==> config.mk <==
export PLATFORM = ihp-sg13g2
export DESIGN_NAME = mem_arbiter
export DESIGN_NICKNAME = d
export VERILOG_FILES = /design/src/rtl/mem_arbiter_pkg.sv /design/src/rtl/mem_arbiter_rr_picker.sv /design/src/rtl/mem_arbiter.sv
export SDC_FILE = /design/constraint.sdc
export NUM_CORES = 1
export LEC_CHECK = 0
export BUFFER_PORTS_ARGS = -buffer_cell sg13g2_buf_2
export CORE_AREA = 35 35 182 185
export DETAILED_ROUTE_END_ITERATION = 8
export DIE_AREA = 0 0 217 220
export GPL_TIMING_DRIVEN = 1
export PLACE_DENSITY_LB_ADDON = 0.08
export SLEW_MARGIN = 0
export SYNTH_ARGS = -nofsm -noshare
export SYNTH_HDL_FRONTEND = slang
export SYNTH_HIERARCHICAL = 1
export SYNTH_SLANG_ARGS = --single-unit
==> constraint.sdc <==
create_clock -name clk -period 1.32 [get_ports clk]
set_input_delay 0.132 -clock clk [delete_from_list [all_inputs] [get_ports clk]]
set_output_delay 0.132 -clock clk [all_outputs]
set_load 0.05 [all_outputs]
==> src/rtl/mem_arbiter_pkg.sv <==
// Shared constants for the memory arbiter: FSM encodings and the default
// ack timeout.
package mem_arbiter_pkg;

  localparam logic [1:0] ARB_IDLE    = 2'd0;
  localparam logic [1:0] ARB_BUSY    = 2'd1;
  localparam logic [1:0] ARB_RELEASE = 2'd2;

  localparam int ARB_TIMEOUT_DEFAULT = 1024;

endpackage

==> src/rtl/mem_arbiter_rr_picker.sv <==
// Combinational round-robin picker: returns the first requester at or after
// the pointer, wrapping from CHANNELS-1 back to 0.
module mem_arbiter_rr_picker
  import mem_arbiter_pkg::*;
#(
  parameter int CHANNELS = 2,
  parameter int IDXW     = (CHANNELS > 1) ? $clog2(CHANNELS) : 1
) (
  input  logic [CHANNELS-1:0] req,
  input  logic [IDXW-1:0]     ptr,
  output logic [CHANNELS-1:0] grant_onehot,
  output logic [IDXW-1:0]     grant_idx
);

  localparam logic [IDXW:0] CH_LIMIT = (IDXW + 1)'(CHANNELS);

  logic [2*CHANNELS-1:0] req_dbl_s;
  logic [CHANNELS-1:0]   req_rot_s;
  logic [IDXW:0]         offset_s;
  logic [IDXW:0]         sum_s;

  // Rotate so that the pointer position lands on bit 0.
  assign req_dbl_s = {req, req};
  assign req_rot_s = CHANNELS'(req_dbl_s >> ptr);

  // Lowest set bit of the rotated vector is the distance to the winner.
  always_comb begin
    offset_s = '0;
    for (int i = CHANNELS - 1; i >= 0; i--) begin
      offset_s = req_rot_s[i] ? (IDXW + 1)'(i) : offset_s;
    end
  end

  // Map the distance back to an absolute channel index and one-hot grant.
  always_comb begin
    sum_s = {1'b0, ptr} + offset_s;
    if (sum_s >= CH_LIMIT) begin
      grant_idx = IDXW'(sum_s - CH_LIMIT);
    end else begin
      grant_idx = IDXW'(sum_s);
    end
    if (|req) begin
      grant_onehot = CHANNELS'(1'b1) << grant_idx;
    end else begin
      grant_onehot = '0;
    end
  end

endmodule

==> src/rtl/mem_arbiter.sv <==
// N-channel round-robin arbiter in front of a single enable/rw/ack memory
// port. One transaction at a time; a hung memory is aborted after TIMEOUT
// busy cycles and reported through ch_error.
module mem_arbiter
  import mem_arbiter_pkg::*;
#(
  parameter int CHANNELS = 2,
  parameter int WIDTH    = 32,
  parameter int BYTES    = WIDTH / 8,
  parameter int TIMEOUT  = ARB_TIMEOUT_DEFAULT
) (
  input  logic                      clk,
  input  logic                      reset,
  input  logic [CHANNELS-1:0]       ch_enable,
  input  logic [CHANNELS-1:0]       ch_rw,
  input  logic [CHANNELS*32-1:0]    ch_addr,
  input  logic [CHANNELS*BYTES-1:0] ch_byte_enable,
  input  logic [CHANNELS*WIDTH-1:0] ch_data_in,
  output logic [WIDTH-1:0]          ch_data_out,
  output logic [CHANNELS-1:0]       ch_ack,
  output logic                      ch_error,
  output logic                      mem_enable,
  output logic                      mem_rw,
  output logic [31:0]               mem_addr,
  output logic [BYTES-1:0]          mem_byte_enable,
  output logic [WIDTH-1:0]          mem_data_in,
  input  logic [WIDTH-1:0]          mem_data_out,
  input  logic                      mem_ack
);

  localparam int IDXW = (CHANNELS > 1) ? $clog2(CHANNELS) : 1;
  localparam int CNTW = $clog2(TIMEOUT) + 1;
  localparam logic [CNTW-1:0] CNT_LAST  = CNTW'(TIMEOUT - 1);
  localparam logic [IDXW-1:0] IDX_LAST  = IDXW'(CHANNELS - 1);

  logic [1:0]          state_q, state_d;
  logic [IDXW-1:0]     ptr_q, ptr_d;
  logic [IDXW-1:0]     grant_idx_q, grant_idx_d;
  logic [CHANNELS-1:0] grant_oh_q, grant_oh_d;
  logic [CNTW-1:0]     cnt_q, cnt_d;
  logic [CHANNELS-1:0] ch_ack_q, ch_ack_d;
  logic                ch_error_q, ch_error_d;
  logic [WIDTH-1:0]    ch_data_out_q, ch_data_out_d;
  logic                mem_enable_q, mem_enable_d;
  logic                mem_rw_q, mem_rw_d;
  logic [31:0]         mem_addr_q, mem_addr_d;
  logic [BYTES-1:0]    mem_byte_enable_q, mem_byte_enable_d;
  logic [WIDTH-1:0]    mem_data_in_q, mem_data_in_d;

  logic [CHANNELS-1:0] pick_oh_s;
  logic [IDXW-1:0]     pick_idx_s;
  logic [IDXW-1:0]     ptr_next_s;

  mem_arbiter_rr_picker #(
    .CHANNELS (CHANNELS),
    .IDXW     (IDXW)
  ) u_picker (
    .req          (ch_enable),
    .ptr          (ptr_q),
    .grant_onehot (pick_oh_s),
    .grant_idx    (pick_idx_s)
  );

  // Pointer moves just past the channel that was served.
  assign ptr_next_s = (grant_idx_q == IDX_LAST) ? '0 : grant_idx_q + IDXW'(1'b1);

  // Next-state and output computation for the IDLE/BUSY/RELEASE sequence.
  always_comb begin
    state_d           = state_q;
    ptr_d             = ptr_q;
    grant_idx_d       = grant_idx_q;
    grant_oh_d        = grant_oh_q;
    cnt_d             = '0;
    ch_ack_d          = '0;
    ch_error_d        = 1'b0;
    ch_data_out_d     = ch_data_out_q;
    mem_enable_d      = mem_enable_q;
    mem_rw_d          = mem_rw_q;
    mem_addr_d        = mem_addr_q;
    mem_byte_enable_d = mem_byte_enable_q;
    mem_data_in_d     = mem_data_in_q;
    case (state_q)
      ARB_IDLE: begin
        if (|ch_enable) begin
          grant_idx_d       = pick_idx_s;
          grant_oh_d        = pick_oh_s;
          mem_enable_d      = 1'b1;
          mem_rw_d          = ch_rw[pick_idx_s];
          mem_addr_d        = ch_addr[32*pick_idx_s +: 32];
          mem_byte_enable_d = ch_byte_enable[BYTES*pick_idx_s +: BYTES];
          mem_data_in_d     = ch_data_in[WIDTH*pick_idx_s +: WIDTH];
          state_d           = ARB_BUSY;
        end else begin
          mem_enable_d = 1'b0;
        end
      end
      ARB_BUSY: begin
        // A real ack always beats a timeout landing in the same cycle.
        if (mem_ack) begin
          ch_data_out_d = mem_data_out;
          ch_ack_d      = grant_oh_q;
          mem_enable_d  = 1'b0;
          ptr_d         = ptr_next_s;
          state_d       = ARB_RELEASE;
        end else if (cnt_q == CNT_LAST) begin
          ch_data_out_d = '0;
          ch_ack_d      = grant_oh_q;
          ch_error_d    = 1'b1;
          mem_enable_d  = 1'b0;
          ptr_d         = ptr_next_s;
          state_d       = ARB_RELEASE;
        end else begin
          cnt_d = cnt_q + CNTW'(1'b1);
        end
      end
      ARB_RELEASE: begin
        // One idle cycle with enable low lets the memory drop its ack.
        mem_enable_d = 1'b0;
        state_d      = ARB_IDLE;
      end
      default: begin
        mem_enable_d = 1'b0;
        state_d      = ARB_IDLE;
      end
    endcase
  end

  // State and registered outputs; reset abandons any transaction silently.
  always_ff @(posedge clk or negedge reset) begin
    if (!reset) begin
      state_q           <= ARB_IDLE;
      ptr_q             <= '0;
      grant_idx_q       <= '0;
      grant_oh_q        <= '0;
      cnt_q             <= '0;
      ch_ack_q          <= '0;
      ch_error_q        <= 1'b0;
      ch_data_out_q     <= '0;
      mem_enable_q      <= 1'b0;
      mem_rw_q          <= 1'b0;
      mem_addr_q        <= '0;
      mem_byte_enable_q <= '0;
      mem_data_in_q     <= '0;
    end else begin
      state_q           <= state_d;
      ptr_q             <= ptr_d;
      grant_idx_q       <= grant_idx_d;
      grant_oh_q        <= grant_oh_d;
      cnt_q             <= cnt_d;
      ch_ack_q          <= ch_ack_d;
      ch_error_q        <= ch_error_d;
      ch_data_out_q     <= ch_data_out_d;
      mem_enable_q      <= mem_enable_d;
      mem_rw_q          <= mem_rw_d;
      mem_addr_q        <= mem_addr_d;
      mem_byte_enable_q <= mem_byte_enable_d;
      mem_data_in_q     <= mem_data_in_d;
    end
  end

  assign ch_ack          = ch_ack_q;
  assign ch_error        = ch_error_q;
  assign ch_data_out     = ch_data_out_q;
  assign mem_enable      = mem_enable_q;
  assign mem_rw          = mem_rw_q;
  assign mem_addr        = mem_addr_q;
  assign mem_byte_enable = mem_byte_enable_q;
  assign mem_data_in     = mem_data_in_q;

endmodule
==> results.toml, run 1 <==
[run_status]
status = "complete, but fails checks"
violations = "fanout limit"

[global_route]
track_usage_pct = 8.49
antenna_found_initial = 0
grt_pass1_vias = 5703
grt_max_degree = 17
grt_pass1_wl_um = 44600
grt_overflow = 0

[die]
die_area_mm2 = 0.0477
core_mm2 = 0.0211
taps = 0
placementRows = 38
io_pins = 280
initial_core_util_pct = 48.0
die_w_um = 217
die_h_um = 220

[timing]
tightest_slew_ns = 0.228
clock_skew_ns = 0.00491
fmax_mhz = 787
finalHoldViolations = 0
fin_crit_ns = 1.27
timing.hold.ws_ns = 0.0167
setup_ws_ns = 0.0498
fin_crit_sh_pct = 96.2
slew_headroom_pct = 90.9
slew_viol_final = 0
drv_fanout = 1
setup_viol = 0

[pwr]
leakagePower_nw = 496
power_mw = 19.4
peakVddDrop_mv = 16.4
powerDensity_mw_per_mm2 = 1240

[synth]
synth_area_mm2 = 0.0101
synth_ff_type = "dfrbpq_1"
synth.distinct_cells = 23
avgSynthCellArea_um2 = 17.8
yosysSeqAreaShare_pct = 59.1
netlist_top_cells_count = "a21oi_1 (140), dfrbpq_1 (122), nor2_1 (84), nor2b_1 (72), buf_1 (38)"
ys_ff_latch = 122
synth.most_common_cell = "a21oi_1"
syn_nets = 743
yosysTopAreaCell = "dfrbpq_1"
synth.area.top_cells = "dfrbpq_1 (59%), a21oi_1 (13%), nor2b_1 (6.5%)"
syn_inst = 568
synth_top_area_share_pct = 59.1
synth-warning-count = 4

[layout]
nets = 1190
fill_cells = 880
regArea_mm2 = 0.00598
drive_gt1_share_pct = 34.9
final_cells = 1019
diodes = 0
syn_to_final_growth_pct = 54.4
multiInputGateArea_mm2 = 0.00365

[clock_network]
clock_path_buffers = 3
cts_buffers = 49
htreeDepth = 5
insertion_delay_ns = 0.36
cts_sinks = 122
cts_root_buf = "buf_8"
cts_tree = "built"
clkSlewWorstSetupHoldPaths_ns = 0.02

[detailed_routing]
metal2_length_um = 17000
vias = 5503
routed_via_density = 5.40
firstDrtPassIters = 4
ant_nets = 0
drc = 0
routed-wl-metal3_um = 13800
wl_metal4_um = 734
wl_um = 31500
drtIter0Drc = 335
wl_per_cell_um = 30.9

[place]
dp_slack_ns = 0.0294
post-place-cells = 894
dp_hpwl_um = 25600
port_buffers = 279
place_congestion = 0.614

[worst_setup_path]
slowest_stage = "dfrbpq_1"
cpPeakStageDelay_ns = 0.23
reg2reg_slack_ns = 0.05
cp_top_family = "buffers and inverters"
critPathLaunchType = "flip-flop"
ff2ff_path_depth = 7
crit_chain = "nand4_1 -> buf_2 -> nor4_2 -> o21ai_1 -> buf_4 -> buf_1 -> a21o_1"
critPathRequiredTime_ns = 1.56
rr_startpoint = "cnt_q[1]"
r2r_end = "ch_data_out[28]"
critPathKind = "reg -> reg"
crit_start = "cnt_q[1]"
crit_end = "ch_data_out[28]"
crit_cells = 7
critPathArrivalTime_ns = 1.51
cp_num_buf_inv = 3
critPathMaxFanout = 8
cp-end-kind = "flip-flop"

[worst_hold_path]
worstHoldPathType = "in -> reg"

[flow_run]
drv_cap = 0
-- placed cells by master (no fill, tap or decap) --
cell,n
nand3_1,2
dfrbpq_1,122
buf_1,66
xor2_1,5
buf_8,37
nor4_2,1
nor3_1,2
or2_1,1
nand4_1,3
buf_4,4
dlygate4sd3_1,67
nand2_1,5
buf_16,16
a21oi_1,140
a21o_1,34
xnor2_1,4
nand3b_1,1
and4_1,1
nor2b_1,72
and2_1,34
inv_1,12
o21ai_1,4
nor2_1,84
nand2b_1,3
buf_2,298
mux2_1,1
-- worst min path at each step --
stage	endpoint	startpoint	cells past startpoint	slack (ns)
floorplan	ch_ack[0]	reset	0	0.23
global route	ch_data_out[28]	mem_data_out[28]	3	0.0004
finish	grant_oh_q[0]	ch_enable[1]	4	0.02
detailed placement	ch_ack[0]	grant_oh_q[0]	2	0.28
global placement	cnt_q[10]	cnt_q[10]	2	0.27
CTS	ch_data_out[28]	mem_data_out[28]	3	0.0005
-- metrics by stage --
| stage | area [µm²] | utilization [%] | setup TNS, ns |
|---|---|---|---|
| finish | 15600 | 74.1 | 0 |
| CTS | 15600 | 73.8 | 0 |
| floorplan | 10100 | - | 0 |
| global route | 15600 | 74.1 | -0.0954 |
| detailed placement | 13000 | 61.5 | 0 |
| global placement | 13000 | 61.5 | 0 |
-- area by class of cell --
| cell class | count | area share, % |
|---|---|---|
| multi-input cells | 397 | 23.4 |
| inverters | 6 | 0.209 |
| clock buffers | 49 | 9.63 |
| flip-flops and latches | 122 | 38.3 |
| clock inverters | 6 | 0.209 |
| repair buffers | 439 | 28.3 |
-- power breakdown --
| group | switching [mW] | internal [mW] |
|---|---|---|
| Sequential | 0.507 | 7.21 |
| Combinational | 4.58 | 2.13 |
| Clock | 1.38 | 3.59 |
-- tightest hold or removal path: stages --
cell     delay (ns)
buf_2          0.07
a21oi_1        0.06
nand2_1        0.03
o21ai_1        0.04
-- per-layer routing --
metal / share of wire (%) / vias up / GRT usage [%]
Metal5: 0 / - / 0
Metal4: 2.3 / 0 / 0.190
Metal1: - / 2897 / -
Metal2: 54 / 2519 / 21.1
Metal3: 44 / 87 / 13.5
-- kinds of logic (layout without fill, tap and decap cells) --
logic type	count (synthesis)	count (layout)	share of synthesized area, %
compound gates	178	178	17.2
xor+xnor	9	9	1.29
buf+inv	49	500	4.86
flops	122	122	59.1
mux	1	1	0.179
simple gates	209	209	17.4
-- timing repair --
item                       in CTS  in global routing
setup endpoints to repair       0                 23
resized for setup               0                  1
hold buffers                   65                  2
setup buffers                   0                  3
hold endpoints to repair       65                  2
-- state kept, by name, indices dropped and copies added (netlist names) --
| register | cells |
|---|---|
| mem_enable | 1 |
| ptr_q | 1 |
| mem_rw | 1 |
| mem_addr | 32 |
| mem_byte_enable | 4 |
| grant_oh_q | 2 |
| state_q | 2 |
| cnt_q | 11 |
| ch_error | 1 |
| grant_idx_q | 1 |
| ch_data_out | 32 |
| ch_ack | 2 |
| mem_data_in | 32 |
(Power assumes the default switching activity.)
==> run 2: changes to the inputs <==
--- a/config.mk
+++ b/config.mk
@@ -6,10 +6,12 @@
 export NUM_CORES = 1
 export LEC_CHECK = 0
 export BUFFER_PORTS_ARGS = -buffer_cell sg13g2_buf_2
+export CAP_MARGIN = 20
 export CORE_AREA = 35 35 182 185
 export DETAILED_ROUTE_END_ITERATION = 8
 export DIE_AREA = 0 0 217 220
 export GPL_TIMING_DRIVEN = 1
+export HOLD_SLACK_MARGIN = 0.08
 export PLACE_DENSITY_LB_ADDON = 0.08
 export SLEW_MARGIN = 0
 export SYNTH_ARGS = -nofsm -noshare
==> results.toml, run 2 (synthesized netlist as in run 1, its figures left out) <==
[run_status]
status = "complete, but fails checks"
violations = "fanout limit"

[global_route]
antenna_found_initial = 0
grt_pass1_vias = 6543
grt_overflow = 0
grt_max_degree = 17
track_usage_pct = 10.2
grt_pass1_wl_um = 53200

[worst_hold_path]
worstHoldPathType = "in -> reg"

[clock_network]
cts_tree = "built"
insertion_delay_ns = 0.36
cts_root_buf = "buf_8"
clock_path_buffers = 3
htreeDepth = 5
cts_buffers = 49
clkSlewWorstSetupHoldPaths_ns = 0.02
cts_sinks = 122

[timing]
final.setup.tns_ns = 0
fmax_mhz = 789
slew_viol_final = 0
rsz0062_at_grt = "true"
slew_headroom_pct = 90.8
tightest_slew_ns = 0.232
drv_fanout = 1
fin_crit_ns = 1.27
clock_skew_ns = 0.00608
fin_crit_sh_pct = 96.0
finalHoldViolations = 0
setup_viol = 0

[die]
taps = 0
io_pins = 280
die_w_um = 217
core_mm2 = 0.0211
placementRows = 38
initial_core_util_pct = 48.0
die_h_um = 220
die_area_mm2 = 0.0477

[pwr]
leakagePower_nw = 450
power_mw = 19.9
powerDensity_mw_per_mm2 = 1150
peakVddDrop_mv = 15.7

[flow_run]
drv_cap = 0

[detailed_routing]
ant_nets = 0
vias = 6432
drtIter0Drc = 579
wl_um = 38200
firstDrtPassIters = 4
wl_per_cell_um = 34.0
drc = 0
routed_via_density = 5.73

[worst_setup_path]
critPathLaunchType = "flip-flop"
critPathRequiredTime_ns = 1.55
critPathKind = "reg -> reg"
critPathArrivalTime_ns = 1.50
cp-end-kind = "flip-flop"
critPathMaxFanout = 8

[layout]
drive_gt1_share_pct = 31.8
fill_cells = 658
regArea_mm2 = 0.00598
diodes = 0
final_cell_mix = "buf_2 (299), dlygate4sd3_1 (173), a21oi_1 (140)"
final_common_cell = "buf_2"
nets = 1294
syn_to_final_growth_pct = 71.4
multiInputGateArea_mm2 = 0.00365
utilization_pct = 82.2

[place]
place_congestion = 0.614
port_buffers = 279
dp_hpwl_um = 25600
==> run 2: layer usage <==
| metal | track usage [%] | wire (µm) | up-vias |
|---|---|---|---|
| Metal5 | 0 | 0 | - |
| Metal4 | 1.15 | 1890 | 2 |
| Metal3 | 15.3 | 15900 | 216 |
| Metal2 | 25.5 | 20400 | 3109 |
| Metal1 | - | - | 3105 |
==> run 2: cell type report <==
type	count	area share [%]
multi-input combinational	397	21.0
sequential	122	34.5
clock inverter	6	0.188
timing repair buffer	543	35.4
clock buffer	49	8.67
inverter	6	0.188
==> run 2: power breakdown <==
| part | switching, mW | internal (mW) | total (mW) |
|---|---|---|---|
| combinational | 4.81 | 2.30 | 7.11 |
| sequential | 0.557 | 7.21 | 7.77 |
| clock | 1.43 | 3.60 | 5.02 |
==> run 2: final timing paths <==
kind,slack (ns),startpoint,depth (start not counted),end
max reg2reg,0.05,ptr_q,8,mem_byte_enable[3]
min,0.11,ch_addr[3],4,mem_addr[3]
max in group asynchronous,0.43,reset,4,mem_addr[17]
max,0.05,ptr_q,8,mem_byte_enable[3]
min in group asynchronous,0.41,reset,2,ch_data_out[5]
min reg2reg,0.28,grant_oh_q[0],2,ch_ack[0]
==> run 2: worst max-delay path, cell delays in order (launching register included) <==
cell      delay (ns)
dfrbpq_1        0.20
nand2b_1        0.11
a21o_1          0.15
buf_8           0.10
buf_2           0.11
buf_1           0.17
nor2b_1         0.14
a21oi_1         0.08
a21oi_1         0.09
==> run 2: repair_timing <==
action,in CTS,in global routing
setup buffers,0,1
resized for setup,0,2
hold buffers,172,1
endpoints found under the setup margin,0,17
hold endpoints to repair,110,1
==> run 2: metrics by stage <==
step           std cells  worst slack (ns)  cell area, µm²  hold WS, ns
6_report            1123            0.0526           17300        0.111
5_1_grt             1123         -0.000571           17300        0.119
4_1_cts             1121            0.0376           17300       0.0850
3_5_place_dp         894            0.0294           13000        0.276
3_3_place_gp         894            0.0879           13000        0.272
2_1_floorplan        568             0.192           10100        0.229
==> run 3: changes to the inputs <==
--- a/config.mk
+++ b/config.mk
@@ -13,6 +13,7 @@
 export GPL_TIMING_DRIVEN = 1
 export HOLD_SLACK_MARGIN = 0.08
 export PLACE_DENSITY_LB_ADDON = 0.08
+export SETUP_SLACK_MARGIN = 0.4
 export SLEW_MARGIN = 0
 export SYNTH_ARGS = -nofsm -noshare
 export SYNTH_HDL_FRONTEND = slang
==> results.toml, run 3 (synthesized netlist as in run 1, its figures left out) <==
[layout]
fill_cells = 472
syn_to_final_growth_pct = 92.1
nets = 1327
final_area_mm2 = 0.0194
final_cell_mix = "buf_2 (299), dlygate4sd3_1 (173), dfrbpq_1 (114)"
drive_gt1_share_pct = 47.1
multiInputGateArea_mm2 = 0.00430
diodes = 0
regArea_mm2 = 0.00599
final_common_cell = "buf_2"

[die]
die_w_um = 217
taps = 0
die_h_um = 220
die_area_mm2 = 0.0477
core_mm2 = 0.0211
io_pins = 280
initial_core_util_pct = 48.0
placementRows = 38

[clock_network]
htreeDepth = 5
insertion_delay_ns = 0.36
clock_path_buffers = 3
cts_sinks = 122
clkSlewWorstSetupHoldPaths_ns = 0.02
cts_tree = "built"
cts_root_buf = "buf_8"
cts_buffers = 49

[timing]
finalHoldViolations = 0
timing.hold.ws_ns = 0.118
tightest_slew_ns = 0.248
setup_ws_ns = 0.129
fin_crit_ns = 1.19
final.setup.tns_ns = 0
fmax_mhz = 839
clock_skew_ns = 0.00664
slew_headroom_pct = 90.1
fin_crit_sh_pct = 90.2
slew_viol_final = 0
rsz0062_at_grt = "true"
setup_viol = 0
drv_fanout = 1

[detailed_routing]
wl_per_cell_um = 40.1
routed_via_density = 6.19
ant_nets = 0
vias = 7161
firstDrtPassIters = 4
wl_um = 46400
drc = 0
drtIter0Drc = 520

[run_status]
violations = "fanout limit"
status = "complete, but fails checks"

[worst_setup_path]
critPathKind = "reg -> reg"
cp-end-kind = "flip-flop"
critPathLaunchType = "flip-flop"
critPathArrivalTime_ns = 1.41
critPathMaxFanout = 6
critPathRequiredTime_ns = 1.54

[flow_run]
drv_cap = 0

[pwr]
powerDensity_mw_per_mm2 = 1130
leakagePower_nw = 381
power_mw = 22.0
peakVddDrop_mv = 24.1

[global_route]
grt_max_degree = 17
gr-usage-metal3_pct = 16.7
antenna_found_initial = 2
grt_overflow = 0
metal2_usage_pct = 28.7
gr-max-usage-layer = "Metal2"
grt_pass1_vias = 6766
grt_util_metal4_pct = 1.18
track_usage_pct = 11.3
grt_pass1_wl_um = 58900

[place]
placed_cell_area_mm2 = 0.0129
dp_slack_ns = 0.0623
dp_hpwl_um = 25600
port_buffers = 279
place_congestion = 0.628

[worst_hold_path]
worstHoldPathType = "in -> reg"
==> run 3: cell count changes in the layout (fill, tap and decap cells not counted), sizes merged <==
cell,change
buf,+33
==> run 3: what timing repair did <==
action                                  CTS  global route
pin swaps                                71            28
endpoints found under the hold margin   104             0
setup buffers                            23            16
hold buffers                            173             0
gates resized for setup                 134           123
endpoints found under the setup margin  115           120
==> run 3: worst paths after layout <==
path                       cells past startpoint              end  slack (ns)           from
hold / removal                                 5    grant_oh_q[1]        0.12   ch_enable[0]
setup reg to reg                               9     mem_addr[19]        0.13          ptr_q
setup / recovery                               9     mem_addr[19]        0.13          ptr_q
max in group asynchronous                      3  mem_data_in[14]        0.78          reset
min in group asynchronous                      2            ptr_q        0.16          reset
hold reg to reg                                2        ch_ack[0]        0.29  grant_oh_q[0]
==> run 3: where the power goes <==
group          internal, mW  switching, mW
logic                  3.48           5.59
registers              7.22          0.650
clock network          3.60           1.48
total                  14.3           7.72
==> run 3: worst max-delay path: stages (launching register included) <==
cell and delay, ns:
dfrbpq_2 0.19, nand2b_1 0.09, a21o_2 0.19, buf_8 0.12, buf_8 0.08, buf_16 0.07, buf_8 0.07, nor2b_1 0.06
a21oi_1 0.07, a21oi_1 0.11
==> run 3: metrics by stage <==
step	util [%]	std cells
detailed placement	61.4	889
global route	92.1	1156
global placement	61.4	889
finish	92.1	1156
floorplan	-	568
CTS	88.1	1140
==> run 3: layer usage <==
layer / share of wire, % / wire, µm / vias to the layer above
Metal5: 0.088 / 41 / -
Metal4: 8.5 / 3930 / 4
Metal3: 40 / 18600 / 413
Metal2: 51 / 23800 / 3559
Metal1: - / - / 3185
==> run 3: layout make-up <==
type	count	share of cell area (%)
clock inverters	6	0.168
multi-input cells	397	22.1
inverters	6	0.168
clock buffers	49	7.74
flip-flops and latches	122	30.8
repair buffers	576	39.0
